==> src/rtl/traffic_pkg.sv <==
// Shared types for the traffic phase controller: phase codes, lamp bundle and helpers.
package traffic_pkg;

  typedef enum logic [2:0] {
    HW_GREEN  = 3'd0,
    HW_YELLOW = 3'd1,
    ALLRED_A  = 3'd2,
    CR_GREEN  = 3'd3,
    CR_YELLOW = 3'd4,
    ALLRED_B  = 3'd5,
    WALK      = 3'd6
  } phase_t;

  typedef struct packed {
    logic h_red;
    logic h_yellow;
    logic h_green;
    logic c_red;
    logic c_yellow;
    logic c_green;
    logic walk;
  } lamps_t;

  function automatic int unsigned max_u(input int unsigned a, input int unsigned b);
    return (a > b) ? a : b;
  endfunction

  // One lamp per road in every phase; the walk lamp only with both roads red.
  function automatic lamps_t decode_lamps(input phase_t p);
    lamps_t l;
    l = '0;
    unique case (p)
      HW_GREEN:           begin l.h_green  = 1'b1; l.c_red    = 1'b1; end
      HW_YELLOW:          begin l.h_yellow = 1'b1; l.c_red    = 1'b1; end
      CR_GREEN:           begin l.h_red    = 1'b1; l.c_green  = 1'b1; end
      CR_YELLOW:          begin l.h_red    = 1'b1; l.c_yellow = 1'b1; end
      WALK:               begin l.h_red    = 1'b1; l.c_red    = 1'b1; l.walk = 1'b1; end
      ALLRED_A, ALLRED_B: begin l.h_red    = 1'b1; l.c_red    = 1'b1; end
      default:            begin l.h_red    = 1'b1; l.c_red    = 1'b1; end
    endcase
    return l;
  endfunction

endpackage

==> src/rtl/traffic_phase_controller_if.sv <==
// Sensor, button and lamp signals of the intersection controller.
interface traffic_phase_controller_if;
  logic       Th;
  logic       Tc;
  logic       button;
  logic       LhRed;
  logic       LhYellow;
  logic       LhGreen;
  logic       LcRed;
  logic       LcYellow;
  logic       LcGreen;
  logic       walk;
  logic       ped_pending;
  logic [2:0] phase;

  modport master (
    input  Th, Tc, button,
    output LhRed, LhYellow, LhGreen, LcRed, LcYellow, LcGreen, walk, ped_pending, phase
  );

  modport slave (
    output Th, Tc, button,
    input  LhRed, LhYellow, LhGreen, LcRed, LcYellow, LcGreen, walk, ped_pending, phase
  );
endinterface

==> src/rtl/phase_timer.sv <==
// Tick prescaler plus saturating seconds counter, both restarted by clear on phase entry.
module phase_timer #(
  parameter int unsigned TICK_CYCLES = 100_000_000,
  parameter int unsigned SEC_MAX     = 20,
  parameter int unsigned SEC_W       = $clog2(SEC_MAX + 1)
) (
  input  logic             clk,
  input  logic             rst,
  input  logic             clear,
  output logic             tick,
  output logic [SEC_W-1:0] sec_cnt
);
  localparam int unsigned      PRE_W    = (TICK_CYCLES > 1) ? $clog2(TICK_CYCLES) : 1;
  localparam logic [PRE_W-1:0] PRE_LAST = PRE_W'(TICK_CYCLES - 1);
  localparam logic [SEC_W-1:0] SEC_LAST = SEC_W'(SEC_MAX);

  logic [PRE_W-1:0] pre_cnt;
  logic [PRE_W-1:0] pre_nxt;

  always_comb begin
    pre_nxt = pre_cnt + PRE_W'(1);
    if (clear || tick) pre_nxt = '0;
  end

  // tick is registered against the next prescaler value so it marks the terminal count.
  always_ff @(posedge clk or posedge rst) begin
    if (rst) begin
      pre_cnt <= '0;
      tick    <= (PRE_LAST == '0);
      sec_cnt <= '0;
    end else begin
      pre_cnt <= pre_nxt;
      tick    <= (pre_nxt == PRE_LAST);
      if (clear)
        sec_cnt <= '0;
      else if (tick && (sec_cnt != SEC_LAST))
        sec_cnt <= sec_cnt + SEC_W'(1);
    end
  end

endmodule

==> src/rtl/traffic_phase_controller.sv <==
// Demand-responsive highway/country/pedestrian phase sequencer with timed green, yellow and clearance.
module traffic_phase_controller
  import traffic_pkg::*;
#(
  parameter int unsigned TICK_CYCLES = 100_000_000,
  parameter int unsigned MIN_GREEN   = 5,
  parameter int unsigned MAX_GREEN   = 20,
  parameter int unsigned YELLOW_T    = 3,
  parameter int unsigned ALLRED_T    = 1,
  parameter int unsigned WALK_T      = 6
) (
  input logic                        clk,
  input logic                        rst,
  traffic_phase_controller_if.master io
);
  localparam int unsigned SEC_MAX = max_u(max_u(max_u(MIN_GREEN, MAX_GREEN),
                                                max_u(YELLOW_T, ALLRED_T)), WALK_T);
  localparam int unsigned SEC_W   = $clog2(SEC_MAX + 1);
  localparam int unsigned ELA_W   = SEC_W + 1;

  localparam logic [ELA_W-1:0] MIN_E    = ELA_W'(MIN_GREEN);
  localparam logic [ELA_W-1:0] MAX_E    = ELA_W'(MAX_GREEN);
  localparam logic [ELA_W-1:0] YELLOW_E = ELA_W'(YELLOW_T);
  localparam logic [ELA_W-1:0] ALLRED_E = ELA_W'(ALLRED_T);
  localparam logic [ELA_W-1:0] WALK_E   = ELA_W'(WALK_T);

  logic [1:0]       th_sync;
  logic [1:0]       tc_sync;
  logic [1:0]       btn_sync;
  logic             btn_prev;
  logic             th_s;
  logic             tc_s;
  logic             btn_rise;
  phase_t           state;
  phase_t           state_nxt;
  lamps_t           lamps_q;
  lamps_t           lamps_nxt;
  logic             ped_q;
  logic             clear;
  logic             walk_entry;
  logic             tick;
  logic [SEC_W-1:0] sec_cnt;
  logic [ELA_W-1:0] elapsed;

  always_ff @(posedge clk or posedge rst) begin
    if (rst) begin
      th_sync  <= '0;
      tc_sync  <= '0;
      btn_sync <= '0;
      btn_prev <= 1'b0;
    end else begin
      th_sync  <= {th_sync[0], io.Th};
      tc_sync  <= {tc_sync[0], io.Tc};
      btn_sync <= {btn_sync[0], io.button};
      btn_prev <= btn_sync[1];
    end
  end

  assign th_s     = th_sync[1];
  assign tc_s     = tc_sync[1];
  assign btn_rise = btn_sync[1] & ~btn_prev;

  phase_timer #(
    .TICK_CYCLES (TICK_CYCLES),
    .SEC_MAX     (SEC_MAX),
    .SEC_W       (SEC_W)
  ) u_timer (
    .clk     (clk),
    .rst     (rst),
    .clear   (clear),
    .tick    (tick),
    .sec_cnt (sec_cnt)
  );

  // Seconds count as of the next edge, so a D-tick phase ends exactly on its D-th tick.
  assign elapsed = {1'b0, sec_cnt} + ELA_W'(tick);

  always_ff @(posedge clk or posedge rst) begin
    if (rst) state <= HW_GREEN;
    else     state <= state_nxt;
  end

  always_comb begin
    state_nxt = state;
    unique case (state)
      HW_GREEN:  if ((elapsed >= MIN_E) && (tc_s || ped_q) && (!th_s || (elapsed >= MAX_E)))
                   state_nxt = HW_YELLOW;
      HW_YELLOW: if (elapsed >= YELLOW_E) state_nxt = ALLRED_A;
      ALLRED_A:  if (elapsed >= ALLRED_E) state_nxt = ped_q ? WALK : CR_GREEN;
      CR_GREEN:  if ((elapsed >= MIN_E) && (!tc_s || ped_q || (th_s && (elapsed >= MAX_E))))
                   state_nxt = CR_YELLOW;
      CR_YELLOW: if (elapsed >= YELLOW_E) state_nxt = ALLRED_B;
      ALLRED_B:  if (elapsed >= ALLRED_E) state_nxt = ped_q ? WALK : HW_GREEN;
      WALK:      if (elapsed >= WALK_E)   state_nxt = ALLRED_B;
      default:   state_nxt = HW_GREEN;
    endcase
    clear      = (state_nxt != state);
    walk_entry = (state_nxt == WALK) && (state != WALK);
    lamps_nxt  = decode_lamps(state_nxt);
  end

  // Request latch: clearing on walk entry outranks a coincident press.
  always_ff @(posedge clk or posedge rst) begin
    if (rst)                            ped_q <= 1'b0;
    else if (walk_entry)                ped_q <= 1'b0;
    else if (btn_rise && state != WALK) ped_q <= 1'b1;
  end

  always_ff @(posedge clk or posedge rst) begin
    if (rst) lamps_q <= decode_lamps(HW_GREEN);
    else     lamps_q <= lamps_nxt;
  end

  assign io.LhRed       = lamps_q.h_red;
  assign io.LhYellow    = lamps_q.h_yellow;
  assign io.LhGreen     = lamps_q.h_green;
  assign io.LcRed       = lamps_q.c_red;
  assign io.LcYellow    = lamps_q.c_yellow;
  assign io.LcGreen     = lamps_q.c_green;
  assign io.walk        = lamps_q.walk;
  assign io.ped_pending = ped_q;
  assign io.phase       = 3'(state);

endmodule

==> src/flat_wrapper.sv <==
// flat-port wrapper written by rule: the top's interface ports become plain ports
module traffic_phase_controller_flat import traffic_pkg::*;
#(
  parameter int unsigned TICK_CYCLES = 100_000_000,
  parameter int unsigned MIN_GREEN   = 5,
  parameter int unsigned MAX_GREEN   = 20,
  parameter int unsigned YELLOW_T    = 3,
  parameter int unsigned ALLRED_T    = 1,
  parameter int unsigned WALK_T      = 6
)
  (clk, rst, io_Th, io_Tc, io_button, io_LhRed, io_LhYellow, io_LhGreen, io_LcRed, io_LcYellow, io_LcGreen, io_walk, io_ped_pending, io_phase);
  traffic_phase_controller_if io_i ();
  input logic clk;
  input logic rst;
  input wire logic [$bits(io_i.Th)-1:0] io_Th;
  input wire logic [$bits(io_i.Tc)-1:0] io_Tc;
  input wire logic [$bits(io_i.button)-1:0] io_button;
  output wire logic [$bits(io_i.LhRed)-1:0] io_LhRed;
  output wire logic [$bits(io_i.LhYellow)-1:0] io_LhYellow;
  output wire logic [$bits(io_i.LhGreen)-1:0] io_LhGreen;
  output wire logic [$bits(io_i.LcRed)-1:0] io_LcRed;
  output wire logic [$bits(io_i.LcYellow)-1:0] io_LcYellow;
  output wire logic [$bits(io_i.LcGreen)-1:0] io_LcGreen;
  output wire logic [$bits(io_i.walk)-1:0] io_walk;
  output wire logic [$bits(io_i.ped_pending)-1:0] io_ped_pending;
  output wire logic [$bits(io_i.phase)-1:0] io_phase;
  assign io_i.Th = io_Th;
  assign io_i.Tc = io_Tc;
  assign io_i.button = io_button;
  assign io_LhRed = io_i.LhRed;
  assign io_LhYellow = io_i.LhYellow;
  assign io_LhGreen = io_i.LhGreen;
  assign io_LcRed = io_i.LcRed;
  assign io_LcYellow = io_i.LcYellow;
  assign io_LcGreen = io_i.LcGreen;
  assign io_walk = io_i.walk;
  assign io_ped_pending = io_i.ped_pending;
  assign io_phase = io_i.phase;
  traffic_phase_controller #(.TICK_CYCLES(TICK_CYCLES), .MIN_GREEN(MIN_GREEN), .MAX_GREEN(MAX_GREEN), .YELLOW_T(YELLOW_T), .ALLRED_T(ALLRED_T), .WALK_T(WALK_T)) u_core (.clk(clk), .rst(rst), .io(io_i));
endmodule
==> config.mk <==
export PLATFORM = asap7
export DESIGN_NAME = traffic_phase_controller_flat
export DESIGN_NICKNAME = d
export VERILOG_FILES = /design/src/rtl/traffic_pkg.sv /design/src/rtl/traffic_phase_controller_if.sv /design/src/rtl/phase_timer.sv /design/src/rtl/traffic_phase_controller.sv /design/src/flat_wrapper.sv
export SDC_FILE = /design/constraint.sdc
export NUM_CORES = 1
export LEC_CHECK = 0
export ABC_CLOCK_PERIOD_IN_PS = 270
export BUFFER_PORTS_ARGS = -buffer_cell BUFx2_ASAP7_75t_R
export CORE_ASPECT_RATIO = 1.75
export CORE_MARGIN = 2
export CORE_UTILIZATION = 55
export CORNER = BC
export DETAILED_ROUTE_END_ITERATION = 6
export MAX_ROUTING_LAYER = M5
export PLACE_DENSITY_LB_ADDON = 0.1
export RECOVER_POWER = 50
export SLEW_MARGIN = 5
export SYNTH_ARGS = -nofsm -noshare
export SYNTH_HDL_FRONTEND = slang
export SYNTH_SLANG_ARGS = --single-unit
==> constraint.sdc <==
# times in ps, capacitances in fF
create_clock -name clk -period 270 [get_ports clk]
set_input_delay 54 -clock clk [delete_from_list [all_inputs] [get_ports clk]]
set_output_delay 54 -clock clk [all_outputs]
set_load 2 [all_outputs]
# After elaboration in Yosys (flattened, before gate mapping)
# Index checks and enable logic that the tools add are counted.
[op_classes] shift=0 magnitude_cmp=5 n_reduce_logical=20 multipliers=0 div_mod_pow=0 muxes=22 n_eq_ne=14 bitwise_logic=2 n_addsub=3
[op_table] cell="adder 27 x 1 -> 27 bit (second input constant)" n=1
[op_table] cell="== test 27 bit (second input constant)" n=1
[op_table] cell="two-way mux 27 bit" n=1
[op_table] cell="two-way mux 3 bit" n=9
[op_table] cell="case mux 3 bit (7 select lines)" n=1
[op_table] cell="== test 3 bit (second input constant)" n=5
[op_table] cell="greater-or-equal comparator 6 x 3 -> 1 bit (second input constant)" n=2
[op_table] cell="two-way mux 5 bit" n=2
[op_table] cell="== test 3 x 2 -> 1 bit (second input constant)" n=3
[op_table] cell="two-way mux 1 bit" n=9
[op_table] cell="logical AND 1 bit" n=7
[op_table] cell="adder 5 x 1 -> 6 bit" n=1
[op_table] cell="== test 3 x 1 -> 1 bit (second input constant)" n=2
[op_table] cell="greater-or-equal comparator 6 x 1 -> 1 bit (second input constant)" n=1
[op_table] cell="greater-or-equal comparator 6 x 2 -> 1 bit (second input constant)" n=1
[op_table] cell="greater-or-equal comparator 6 x 5 -> 1 bit (second input constant)" n=1
[op_table] cell="logical NOT 3 bit" n=2
[op_table] cell="adder 5 x 1 -> 5 bit (second input constant)" n=1
[op_table] cell="logical OR 1 bit" n=5
[op_table] cell="inequality test 5 bit (second input constant)" n=1
[op_table] cell="nonzero test 2 bit" n=2
[op_table] cell="OR reduction 2 bit" n=2
[op_table] cell="inequality test 3 bit" n=1
[op_table] cell="inequality test 3 bit (second input constant)" n=1
[op_table] cell="3 further kinds" n=4
[word_totals] register_bits=51 out_inout_bits=11 mem_bits_ro=0 word_cells=82 in_bits=5 ram_bits=0 latch_bits=0 mem_count=0

# Depth between registers and ports, before layout
# Gate-level depths: netlist (run 1).
[depth] ltp_word=11 depth_mapped=11 ltp_nobuf=8

# By module
# A second synthesis (run 1) with hierarchy kept.
[unflattened] hier_cells=260 area_unflattened_um2=40.430
[by_module_without_submodules] module="phase_timer" seq_area_each_um2=12.510 area_each_um2=25.282 cells_per_inst=156 n_inst=1
[by_module_without_submodules] module="traffic_phase_controller" seq_area_each_um2=6.823 area_each_um2=15.149 cells_per_inst=104 n_inst=1

# Least setup slack after synthesis (run 1)
# No wires, ideal clock.
[synth_timing] kind="reg-to-reg" from="reg u_core.u_timer.pre_cnt[0]" to="reg u_core.u_timer.tick" n_path_buf=1 t_required_ps=255.3 t_arrival_ps=277.9 setup_time_ps=14.7 path_slack_ps=-22.6 synth_period_minus_slack_ps=292.6 stages_incl_launch_ff=10 path_cell_list="DFFASRHQNx1 -> OR4x2 -> OR2x2 -> BUFx6f -> OR4x2 -> OR3x2 -> OR3x2 -> OAI21x1 -> AND4x1 -> OA21x2"
[synth_via] elab_chain_len=3
[synth_rtl] item="from (decl)" line_no="phase_timer.sv:17" text="logic [PRE_W-1:0] pre_cnt;"
[synth_rtl] item="from (signal assigned)" line_no="phase_timer.sv:32" text="pre_cnt <= pre_nxt;"
[synth_rtl] item="adder 27 x 1 -> 27 bit" line_no="phase_timer.sv:21" text="pre_nxt = pre_cnt + PRE_W'(1);"
[synth_rtl] item="two-way mux 27 bit" line_no="phase_timer.sv:22" text="if (clear || tick) pre_nxt = '0;"
[synth_rtl] item="== test 27 bit" line_no="phase_timer.sv:33" text="tick <= (pre_nxt == PRE_LAST);"
[synth_rtl] item="to (signal assigned)" line_no="phase_timer.sv:29" text="tick <= (PRE_LAST == '0);"
[synth_rtl] item="to (signal assigned)" line_no="phase_timer.sv:33"
[synth_rtl] item="to (decl)" line_no="phase_timer.sv:10" text="output logic tick,"
# No other way between the ends.
# A chain may end at the register's enable or synchronous reset.

# Worst setup path in the final report (run 1)
[layout_timing] from="reg u_core.u_timer.pre_cnt[10]" to="reg u_core.u_timer.tick"
# Same word-level chain as after synthesis.

==> results.yml, run 1 <==
routing:
  num_vias: 2736
  post_drt_wl_per_cell_um: 1.61
  wirelength_um: 731
  dr.pass1.iters: 4
  antenna_left: 0
  drc: 0
  drtIter0Drc: 34
  drt-m2-wl_um: 235
  via_per_inst: 6.03
  wl_m3_um: 446
  wl_m4_um: 31
setup_path:
  critical_path_class: "flop to flop"
  crit_arrival_ps: 298
  start_kind: "flop"
  reg2reg_slack_ps: 4
  crit_path_end_kind: "flop"
  critPathMaxFanout: 6
  required_ps: 301
pwr:
  cellPowerDensity_nw_per_um2: 7350
  leakagePower_nw: 27.8
  ir_drop_mv: 3.50
run_status:
  status: "completed"
floorplanning:
  start_util_pct: 56.9
  dieWidth_um: 10.5
  rows: 41
  die_y_um: 15.3
  boundaryPins: 16
  die_area_sq_um: 160
  fp.coreArea_sq_um: 70.5
clock_tree:
  clkLatencyLatePin_ps: 44
  cts_made_buffers: 5
  cts-root-buf: "BUFx4"
  cts_max_path_buffers: 2
  post-cts-setup-buffer-count: 0
  clock_sinks: 51
  path_clk_slew_ps: 21
  cts_resized: 0
  cts_tree: "built"
  hold_buffers: 0
  htreeDepth: 2
flow_run:
  maxCapViolCount: 0
yosys:
  synthFlopType: "DFFASRHQNx1"
  syn_area_sq_um: 40.2
  ys_types: 34
  syn_inst: 277
  ys_warn_count: 1
  ys_async_sr_fraction_pct: 100
  ys_seq_elements: 51
  ys_seq_area_share_pct: 48.1
  postSynthAreaPerCell_sq_um: 0.145
timing:
  fmax_mhz: 3750
  clock_skew_ps: 3.22
  rsz0062_at_grt: "no"
  setup_viol: 0
  maxSlewViolCount: 0
  relSlewSlack_pct: 57.4
  fin_crit_sh_pct: 98.7
  holdWs_ps: 7.10
  timing.final.ws_setup_ps: 3.60
  hold_violations: 0
  worstMarginPinSlew_ps: 136
  min_period_ps: 266
placed_design:
  dp_slack_ps: 7.14
  gp_congestion: 0.657
  io_buffer_count: 15
  hpwl_um: 579
grt:
  first_global_vias: 2532
  grt_pass1_wl_um: 1170
  grt_usage_pct: 7.35
  overflow: 0
  grt_max_degree: 42
final_layout:
  layout.nets: 376
  drive_above_1_share_pct: 30.1
  num_antenna_cells: 0
  area_delta_synth_final_pct: 21.4
  fillers: 433
hold_path:
  hp-class: "input port to flop"
==> worst max-delay path: stages (launching register included) <==
cell and delay [ps]:
DFFASRHQNx1 46, OR4x1 30, OR3x1 25, OR4x2 38
OR3x2 28, OR3x2 32, OAI21x1 13, AND4x1 23
OA21x2 16
==> routing by layer <==
metal	share of wire (%)	track usage, %	up-vias
M2	32	9.27	1548
M4	4.2	1.10	16
M5	2.3	1.85	0
M7	0	-	-
M6	0	-	0
M1	-	-	1078
M3	61	14.6	94
==> Yosys cell counts, types with 2 or more instances <==
master | number | area (sq um)
NOR3x1 | 2 | 0.321
DFFASRHQNx1 | 51 | 19.3
OR3x4 | 2 | 0.262
OR4x2 | 4 | 0.467
OR2x2 | 8 | 0.700
AND3x1 | 35 | 3.06
NAND2x1 | 17 | 1.49
AND4x1 | 4 | 0.408
OA211x2 | 3 | 0.350
AND2x2 | 11 | 0.962
XNOR2x2 | 3 | 0.481
OR4x1 | 13 | 1.33
AND5x1 | 2 | 0.233
OR3x1 | 16 | 1.40
BUFx2 | 11 | 0.802
OR3x2 | 2 | 0.204
BUFx3 | 2 | 0.175
INVx1 | 32 | 1.40
OAI21x1 | 13 | 1.52
OA21x2 | 9 | 0.919
XOR2x2 | 8 | 1.28
AOI21x1 | 2 | 0.233
NOR2x1 | 10 | 0.875
AO21x1 | 7 | 0.612
==> path summary, 6_finish.rpt <==
check | start | to | cells past startpoint
max | u_core.u_timer.pre_cnt[10]$_DFF_PP0_ | u_core.u_timer.tick$_DFF_PP0_ | 8
min | io_Th | u_core.th_sync[0]$_DFF_PP0_ | 1
max reg2reg | u_core.u_timer.pre_cnt[10]$_DFF_PP0_ | u_core.u_timer.tick$_DFF_PP0_ | 8
min reg2reg | u_core.btn_sync[0]$_DFF_PP0_ | u_core.btn_sync[1]$_DFF_PP0_ | 1
max in group asynchronous | rst | u_core.u_timer.pre_cnt[25]$_DFF_PP0_ | 3
min in group asynchronous | rst | u_core.io.walk$_DFF_PP0_ | 2
==> area by class of cell <==
type	count	area [sq um]	area share, %
Clock inverter	1	0.0875	0.179
Tie cell	51	2.23	4.58
Timing Repair Buffer	51	4.23	8.67
Multi-Input combinational cell	179	18.3	37.5
Clock buffer	7	0.816	1.67
Tap cell	82	2.39	4.90
Inverter	32	1.40	2.87
Sequential cell	51	19.3	39.7
==> power breakdown <==
group	leakage (nW)	internal, mW	total, mW	switching (mW)
sequential	5.40	0.175	0.175	0.000710
clock	0.718	0.0767	0.168	0.0909
combinational	21.6	0.00174	0.0153	0.0136
==> registers in the layout (all words and copies together), names as in the netlist, 2 cells and up <==
name / cells
u_core.btn_sync: 2
u_core.io.phase: 3
u_core.tc_sync: 2
u_core.th_sync: 2
u_core.u_timer.pre_cnt: 27
u_core.u_timer.sec_cnt: 5
==> logic make-up after synthesis <==
group,count (synthesis),share of synthesized area [%]
compound gates,39,10.9
xor+xnor,11,4.39
fa+ha+maj,1,0.327
buf+inv,46,6.28
flops,51,48.1
other cells,1,0.109
simple gates,128,29.8
==> through the flow <==
| step | total power, mW | instances | setup TNS [ps] | utilization, % | area (sq um) |
|---|---|---|---|---|---|
| after global placement | 0.196 | 443 | 0 | 67.5 | 47.6 |
| final | 0.358 | 454 | 0 | 69.1 | 48.8 |
| after global routing | 0.369 | 454 | 0 | 69.1 | 48.8 |
| after CTS | 0.361 | 451 | 0 | 68.8 | 48.5 |
| after detailed placement | 0.196 | 443 | 0 | 67.5 | 47.6 |
| after floorplan | 0.193 | 327 | -36.2 | - | 42.4 |
==> cells in the final DEF (no fill, tap or decap), types with 2 or more instances in the layout <==
cell,Yosys,routed
AND3x1,35,35
AOI21x1,2,2
BUFx2,11,17
NOR3x1,2,2
OR3x4,2,2
AND2x2,11,11
NAND2x1,17,17
OR3x2,2,2
AO21x1,7,7
DFFASRHQNx1,51,51
OA21x2,9,9
XOR2x2,8,8
BUFx4,0,5
OR2x2,8,8
NOR2x1,10,10
OAI21x1,13,13
OR3x1,16,16
AND4x1,4,4
XNOR2x2,3,3
BUFx3,2,35
OR4x2,4,4
TIEHIx1,1,51
OR4x1,13,13
INVx1,32,32
AND5x1,2,2
OA211x2,3,3
(Power assumes the default switching activity.)
==> run 2: changes to the inputs <==
--- a/config.mk
+++ b/config.mk
@@ -15,6 +15,7 @@
 export MAX_ROUTING_LAYER = M5
 export PLACE_DENSITY_LB_ADDON = 0.1
 export RECOVER_POWER = 50
+export REMOVE_ABC_BUFFERS = 1
 export SLEW_MARGIN = 5
 export SYNTH_ARGS = -nofsm -noshare
 export SYNTH_HDL_FRONTEND = slang
==> results.yml, run 2 (synthesized netlist as in run 1, its figures left out) <==
timing:
  relSlewSlack_pct: 55.5
  maxSlewViolCount: 0
  fin_crit_sh_pct: 99.6
  worstMarginPinSlew_ps: 142
  clock_skew_ps: 3.13
  min_period_ps: 269
  setup_viol: 0
  fmax_mhz: 3720
  tns_ps: 0
  rsz0062_at_grt: "yes"
  hold_violations: 0
setup_path:
  critical_path_class: "flop to flop"
  critPathMaxStageDelay_ps: 53
  crit_path_end_kind: "flop"
  path_buf_inv: 0
  crit_arrival_ps: 300
  required_ps: 301
  r2r-start: "u_core.u_timer.pre_cnt[2]$_DFF_PP0_"
  cp_common_cell: "OR4x2"
  worstPathCellList: "OR4x2 -> OR2x2 -> OR4x2 -> OR4x2 -> NAND2x1 -> AND5x1 -> AND4x1 -> OA21x2"
  r2r_end: "u_core.u_timer.tick$_DFF_PP0_"
  cp-endpoint: "u_core.u_timer.tick$_DFF_PP0_"
  reg2reg_slack_ps: 1
  critPathTopFamily: "simple AND/OR/NAND/NOR gates"
  critPathLaunch: "u_core.u_timer.pre_cnt[2]$_DFF_PP0_"
  rr_worst_depth: 8
  critPathMaxFanout: 5
  crit_cells: 8
  start_kind: "flop"
  cp_slowest_cell: "DFFASRHQNx1"
final_layout:
  area_delta_synth_final_pct: 21.4
  layout.nets: 378
  drive_above_1_share_pct: 30.6
  num_antenna_cells: 0
  fillers: 406
  layout_common_cells: "DFFASRHQNx1 (51), TIEHIx1 (51), BUFx3 (36), AND3x1 (34), INVx1 (32)"
  seqCellArea_sq_um: 19.3
  top_register: "u_core.u_timer.pre_cnt"
  largest_reg_flops: 27
  multi_input_area_sq_um: 18.3
routing:
  via_per_inst: 6.21
  dr.pass1.iters: 4
  wirelength_um: 736
  wl_m4_um: 37
  wl_m3_um: 440
  post_drt_wl_per_cell_um: 1.62
  antenna_left: 0
  drtIter0Drc: 32
  num_vias: 2827
  drt-m2-wl_um: 229
  drc: 0
clock_tree:
  clkLatencyLatePin_ps: 44
  hold_buffers: 0
  path_clk_slew_ps: 21
  clock_sinks: 51
  htreeDepth: 2
  cts_max_path_buffers: 2
  cts_tree: "built"
  cts-root-buf: "BUFx4"
  cts_made_buffers: 5
pwr:
  p_sw_uw: 105
  p_comb_share_pct: 4.6
  leakagePower_nw: 28.1
  swShare_pct: 31.8
  power_uw: 331
  p_seq_share_pct: 53.0
  cell_internal_pwr_uw: 226
  ir_drop_mv: 3.23
  cellPowerDensity_nw_per_um2: 6790
  clock_power_share_pct: 42.4
hold_path:
  hp-class: "input port to flop"
  holdPathStages: 1
floorplanning:
  start_util_pct: 56.9
  rows: 41
  boundaryPins: 16
  fp.coreArea_sq_um: 70.5
  die_area_sq_um: 160
  die_y_um: 15.3
  dieWidth_um: 10.5
grt:
  grt_pass1_wl_um: 1170
  grt_max_degree: 42
  first_global_vias: 2613
  overflow: 0
  grt_usage_pct: 7.32
placed_design:
  io_buffer_count: 15
  hpwl_um: 584
  gp_congestion: 0.695
flow_run:
  maxCapViolCount: 0
run_status:
  status: "completed"
==> run 2: cell types whose count changed in the layout (fill, tap and decap cells not counted) <==
cell	change
BUFx6f	+1
AND3x2	+1
BUFx2	-1
BUFx12	-1
BUFx3	+1
AND3x1	-1
INVx3	+1
==> run 2: repair_timing <==
| action | CTS | global route |
|---|---|---|
| endpoints found under the setup margin | 0 | 8 |
| resized for setup | 0 | 1 |
| setup buffers | 0 | 5 |
==> run 2: per-stage QoR <==
| step | instances | worst slack [ps] | instance area [sq um] | util (%) | hold WS [ps] |
|---|---|---|---|---|---|
| after global routing | 455 | -3.56 | 48.8 | 69.1 | 4.15 |
| after CTS | 450 | 0.324 | 48.3 | 68.4 | 5.93 |
| after floorplan | 313 | -18.9 | 41.2 | - | 30.8 |
| after global placement | 443 | 5.55 | 47.6 | 67.5 | 31.1 |
| after detailed placement | 443 | 3.21 | 47.6 | 67.5 | 31.2 |
| final | 455 | 1.16 | 48.8 | 69.1 | 6.51 |
==> run 2: layer usage <==
metal	vias to the layer above	track usage (%)	part of all wire (%)
M2	1598	9.31	31
M7	-	-	0
M5	0	2.16	4.1
M3	120	14.0	60
M4	28	1.43	5.0
M6	0	-	0
M1	1081	-	-
==> run 2: worst min-delay path by stage <==
stage	start	endpoint	slack, ps
floorplan	u_core.btn_sync[0]$_DFF_PP0_	u_core.btn_sync[1]$_DFF_PP0_	31
global placement	u_core.th_sync[0]$_DFF_PP0_	u_core.th_sync[1]$_DFF_PP0_	31
detailed placement	u_core.tc_sync[0]$_DFF_PP0_	u_core.tc_sync[1]$_DFF_PP0_	31
CTS	io_Th	u_core.th_sync[0]$_DFF_PP0_	6
global route	io_Th	u_core.th_sync[0]$_DFF_PP0_	4
finish	io_Th	u_core.th_sync[0]$_DFF_PP0_	7
==> run 2: final cells by class <==
class                           count  share of cell area, %
Tie cell                           51                   4.57
Clock buffer                        5                   1.05
Timing Repair Buffer               53                   9.15
Inverter                           32                   2.87
Clock inverter                      2                  0.329
Sequential cell                    51                   39.6
Tap cell                           82                   4.90
Multi-Input combinational cell    179                   37.5
==> run 2: power by group through the flow <==
stage | combinational [mW] | clock (mW) | sequential (mW)
after CTS | 0.0153 | 0.142 | 0.175
final | 0.0154 | 0.140 | 0.175
after floorplan | 0.0123 | 0 | 0.181
after detailed placement | 0.0153 | 0 | 0.181
after global placement | 0.0151 | 0 | 0.181
after global routing | 0.0166 | 0.150 | 0.175
==> run 3: changes to the inputs <==
--- a/config.mk
+++ b/config.mk
@@ -8,7 +8,7 @@
 export ABC_CLOCK_PERIOD_IN_PS = 270
 export BUFFER_PORTS_ARGS = -buffer_cell BUFx2_ASAP7_75t_R
 export CORE_ASPECT_RATIO = 1.75
-export CORE_MARGIN = 2
+export CORE_MARGIN = 0.75
 export CORE_UTILIZATION = 55
 export CORNER = BC
 export DETAILED_ROUTE_END_ITERATION = 6
==> results.yml, run 3 (synthesized netlist as in run 1, its figures left out) <==
placed_design:
  gp_congestion: 0.708
  io_buffer_count: 15
  placed_area_sq_um: 47.8
  hpwl_um: 563
pwr:
  p_seq_share_pct: 48.9
  ir_drop_mv: 3.54
  clock_power_share_pct: 46.8
  power_uw: 358
  leakagePower_nw: 28.6
  cell_internal_pwr_uw: 251
  p_comb_share_pct: 4.3
  swShare_pct: 30.0
  p_sw_uw: 108
  cellPowerDensity_nw_per_um2: 7290
routing:
  dr.pass1.iters: 4
  post_drt_wl_per_cell_um: 1.56
  wirelength_um: 712
  num_vias: 2755
  drtIter0Drc: 54
  drc: 0
  via_per_inst: 6.03
  antenna_left: 0
timing:
  fin_crit_sh_pct: 97.9
  fmax_mhz: 3780
  maxSlewViolCount: 0
  hold_violations: 0
  min_period_ps: 264
  relSlewSlack_pct: 54.8
  holdWs_ps: 6.66
  clock_skew_ps: 3.44
  worstMarginPinSlew_ps: 145
  rsz0062_at_grt: "no"
  setup_viol: 0
  tns_ps: 0
grt:
  grt_pass1_wl_um: 1190
  overflow: 0
  grt_usage_pct: 12.3
  first_global_vias: 2632
  grt_max_degree: 42
setup_path:
  critPathMaxFanout: 5
  r2r_end: "u_core.u_timer.tick$_DFF_PP0_"
  cp-endpoint: "u_core.u_timer.tick$_DFF_PP0_"
  crit_path_end_kind: "flop"
  crit_arrival_ps: 295
  critPathLaunch: "u_core.u_timer.pre_cnt[11]$_DFF_PP0_"
  reg2reg_slack_ps: 6
  required_ps: 300
  start_kind: "flop"
  r2r-start: "u_core.u_timer.pre_cnt[11]$_DFF_PP0_"
  critical_path_class: "flop to flop"
  rr_worst_depth: 8
final_layout:
  design_area_sq_um: 49.1
  drive_above_1_share_pct: 30.7
  layout.nets: 379
  largest_reg_flops: 27
  top_register: "u_core.u_timer.pre_cnt"
  finalCoreUtilization_pct: 69.1
  area_delta_synth_final_pct: 22.4
  multi_input_area_sq_um: 18.3
  num_antenna_cells: 0
  seqCellArea_sq_um: 19.3
  fillers: 417
  layout_common_cells: "DFFASRHQNx1 (51), TIEHIx1 (51), BUFx3 (36), AND3x1 (35), INVx1 (32)"
clock_tree:
  clkLatencyLatePin_ps: 44
  cts_made_buffers: 5
  htreeDepth: 2
  cts_max_path_buffers: 2
  cts_tree: "built"
  cts-root-buf: "BUFx4"
  path_clk_slew_ps: 22
  clock_sinks: 51
flow_run:
  maxCapViolCount: 0
floorplanning:
  dieWidth_um: 7.96
  die_y_um: 12.8
  boundaryPins: 16
  start_util_pct: 56.5
  fp.coreArea_sq_um: 71.1
  die_area_sq_um: 102
  rows: 41
hold_path:
  hp-class: "input port to flop"
run_status:
  status: "completed"
run 3: cell types whose count changed in the layout (fill, tap and decap cells not counted):
cell    before  now
INVx4        1    2
INVx3        1    0
AND3x2       1    0
BUFx12       0    1
BUFx6f       1    2
AND3x1      34   35
run 3: cell type report:
type	instances	share of cell area, %
inverter	32	2.85
timing repair buffer	54	9.37
clock inverter	2	0.356
sequential	51	39.3
clock buffer	6	1.51
tap	82	4.87
tie	51	4.54
multi-input combinational	179	37.2
run 3: worst min path at each step:
| stage | startpoint | to | cells past startpoint |
|---|---|---|---|
| global route | io_button | u_core.btn_sync[0]$_DFF_PP0_ | 1 |
| finish | io_Th | u_core.th_sync[0]$_DFF_PP0_ | 1 |
| global placement | u_core.tc_sync[0]$_DFF_PP0_ | u_core.tc_sync[1]$_DFF_PP0_ | 1 |
| floorplan | u_core.btn_sync[0]$_DFF_PP0_ | u_core.btn_sync[1]$_DFF_PP0_ | 1 |
| CTS | io_button | u_core.btn_sync[0]$_DFF_PP0_ | 1 |
| detailed placement | u_core.th_sync[0]$_DFF_PP0_ | u_core.th_sync[1]$_DFF_PP0_ | 1 |
run 3: critical path, stage by stage, from the launching register on:
cell	delay, ps
DFFASRHQNx1	46
OR4x1	31
OR3x1	25
OR4x2	37
OR4x2	33
NAND2x1	10
AND5x1	30
AND4x1	22
OA21x2	16
run 3: stage by stage:
stage,cells,setup WS (ps)
finish,457,5.67
CTS,453,2.15
global route,457,0.932
detailed placement,445,7.16
floorplan,313,-18.9
global placement,445,9.40
run 3: power by group through the flow:
stage / clock network, mW / registers, mW / logic (mW)
floorplan: 0 / 0.181 / 0.0123
global placement: 0 / 0.181 / 0.0152
detailed placement: 0 / 0.181 / 0.0152
CTS: 0.171 / 0.175 / 0.0153
global route: 0.179 / 0.175 / 0.0170
finish: 0.168 / 0.175 / 0.0153
run 3: layer usage:
layer	wire length [um]	vias to the layer above	GRT usage, %
M6	0	0	-
M4	36	27	1.89
M7	0	-	-
M2	215	1528	17.2
M1	-	1084	-
M3	434	116	22.8
M5	25	0	3.24
run 3: what timing repair did:
item                       in CTS  in global routing
setup endpoints to repair       0                  1
resized for setup               0                  0
setup buffers                   0                  4
hold buffers                    0                  0
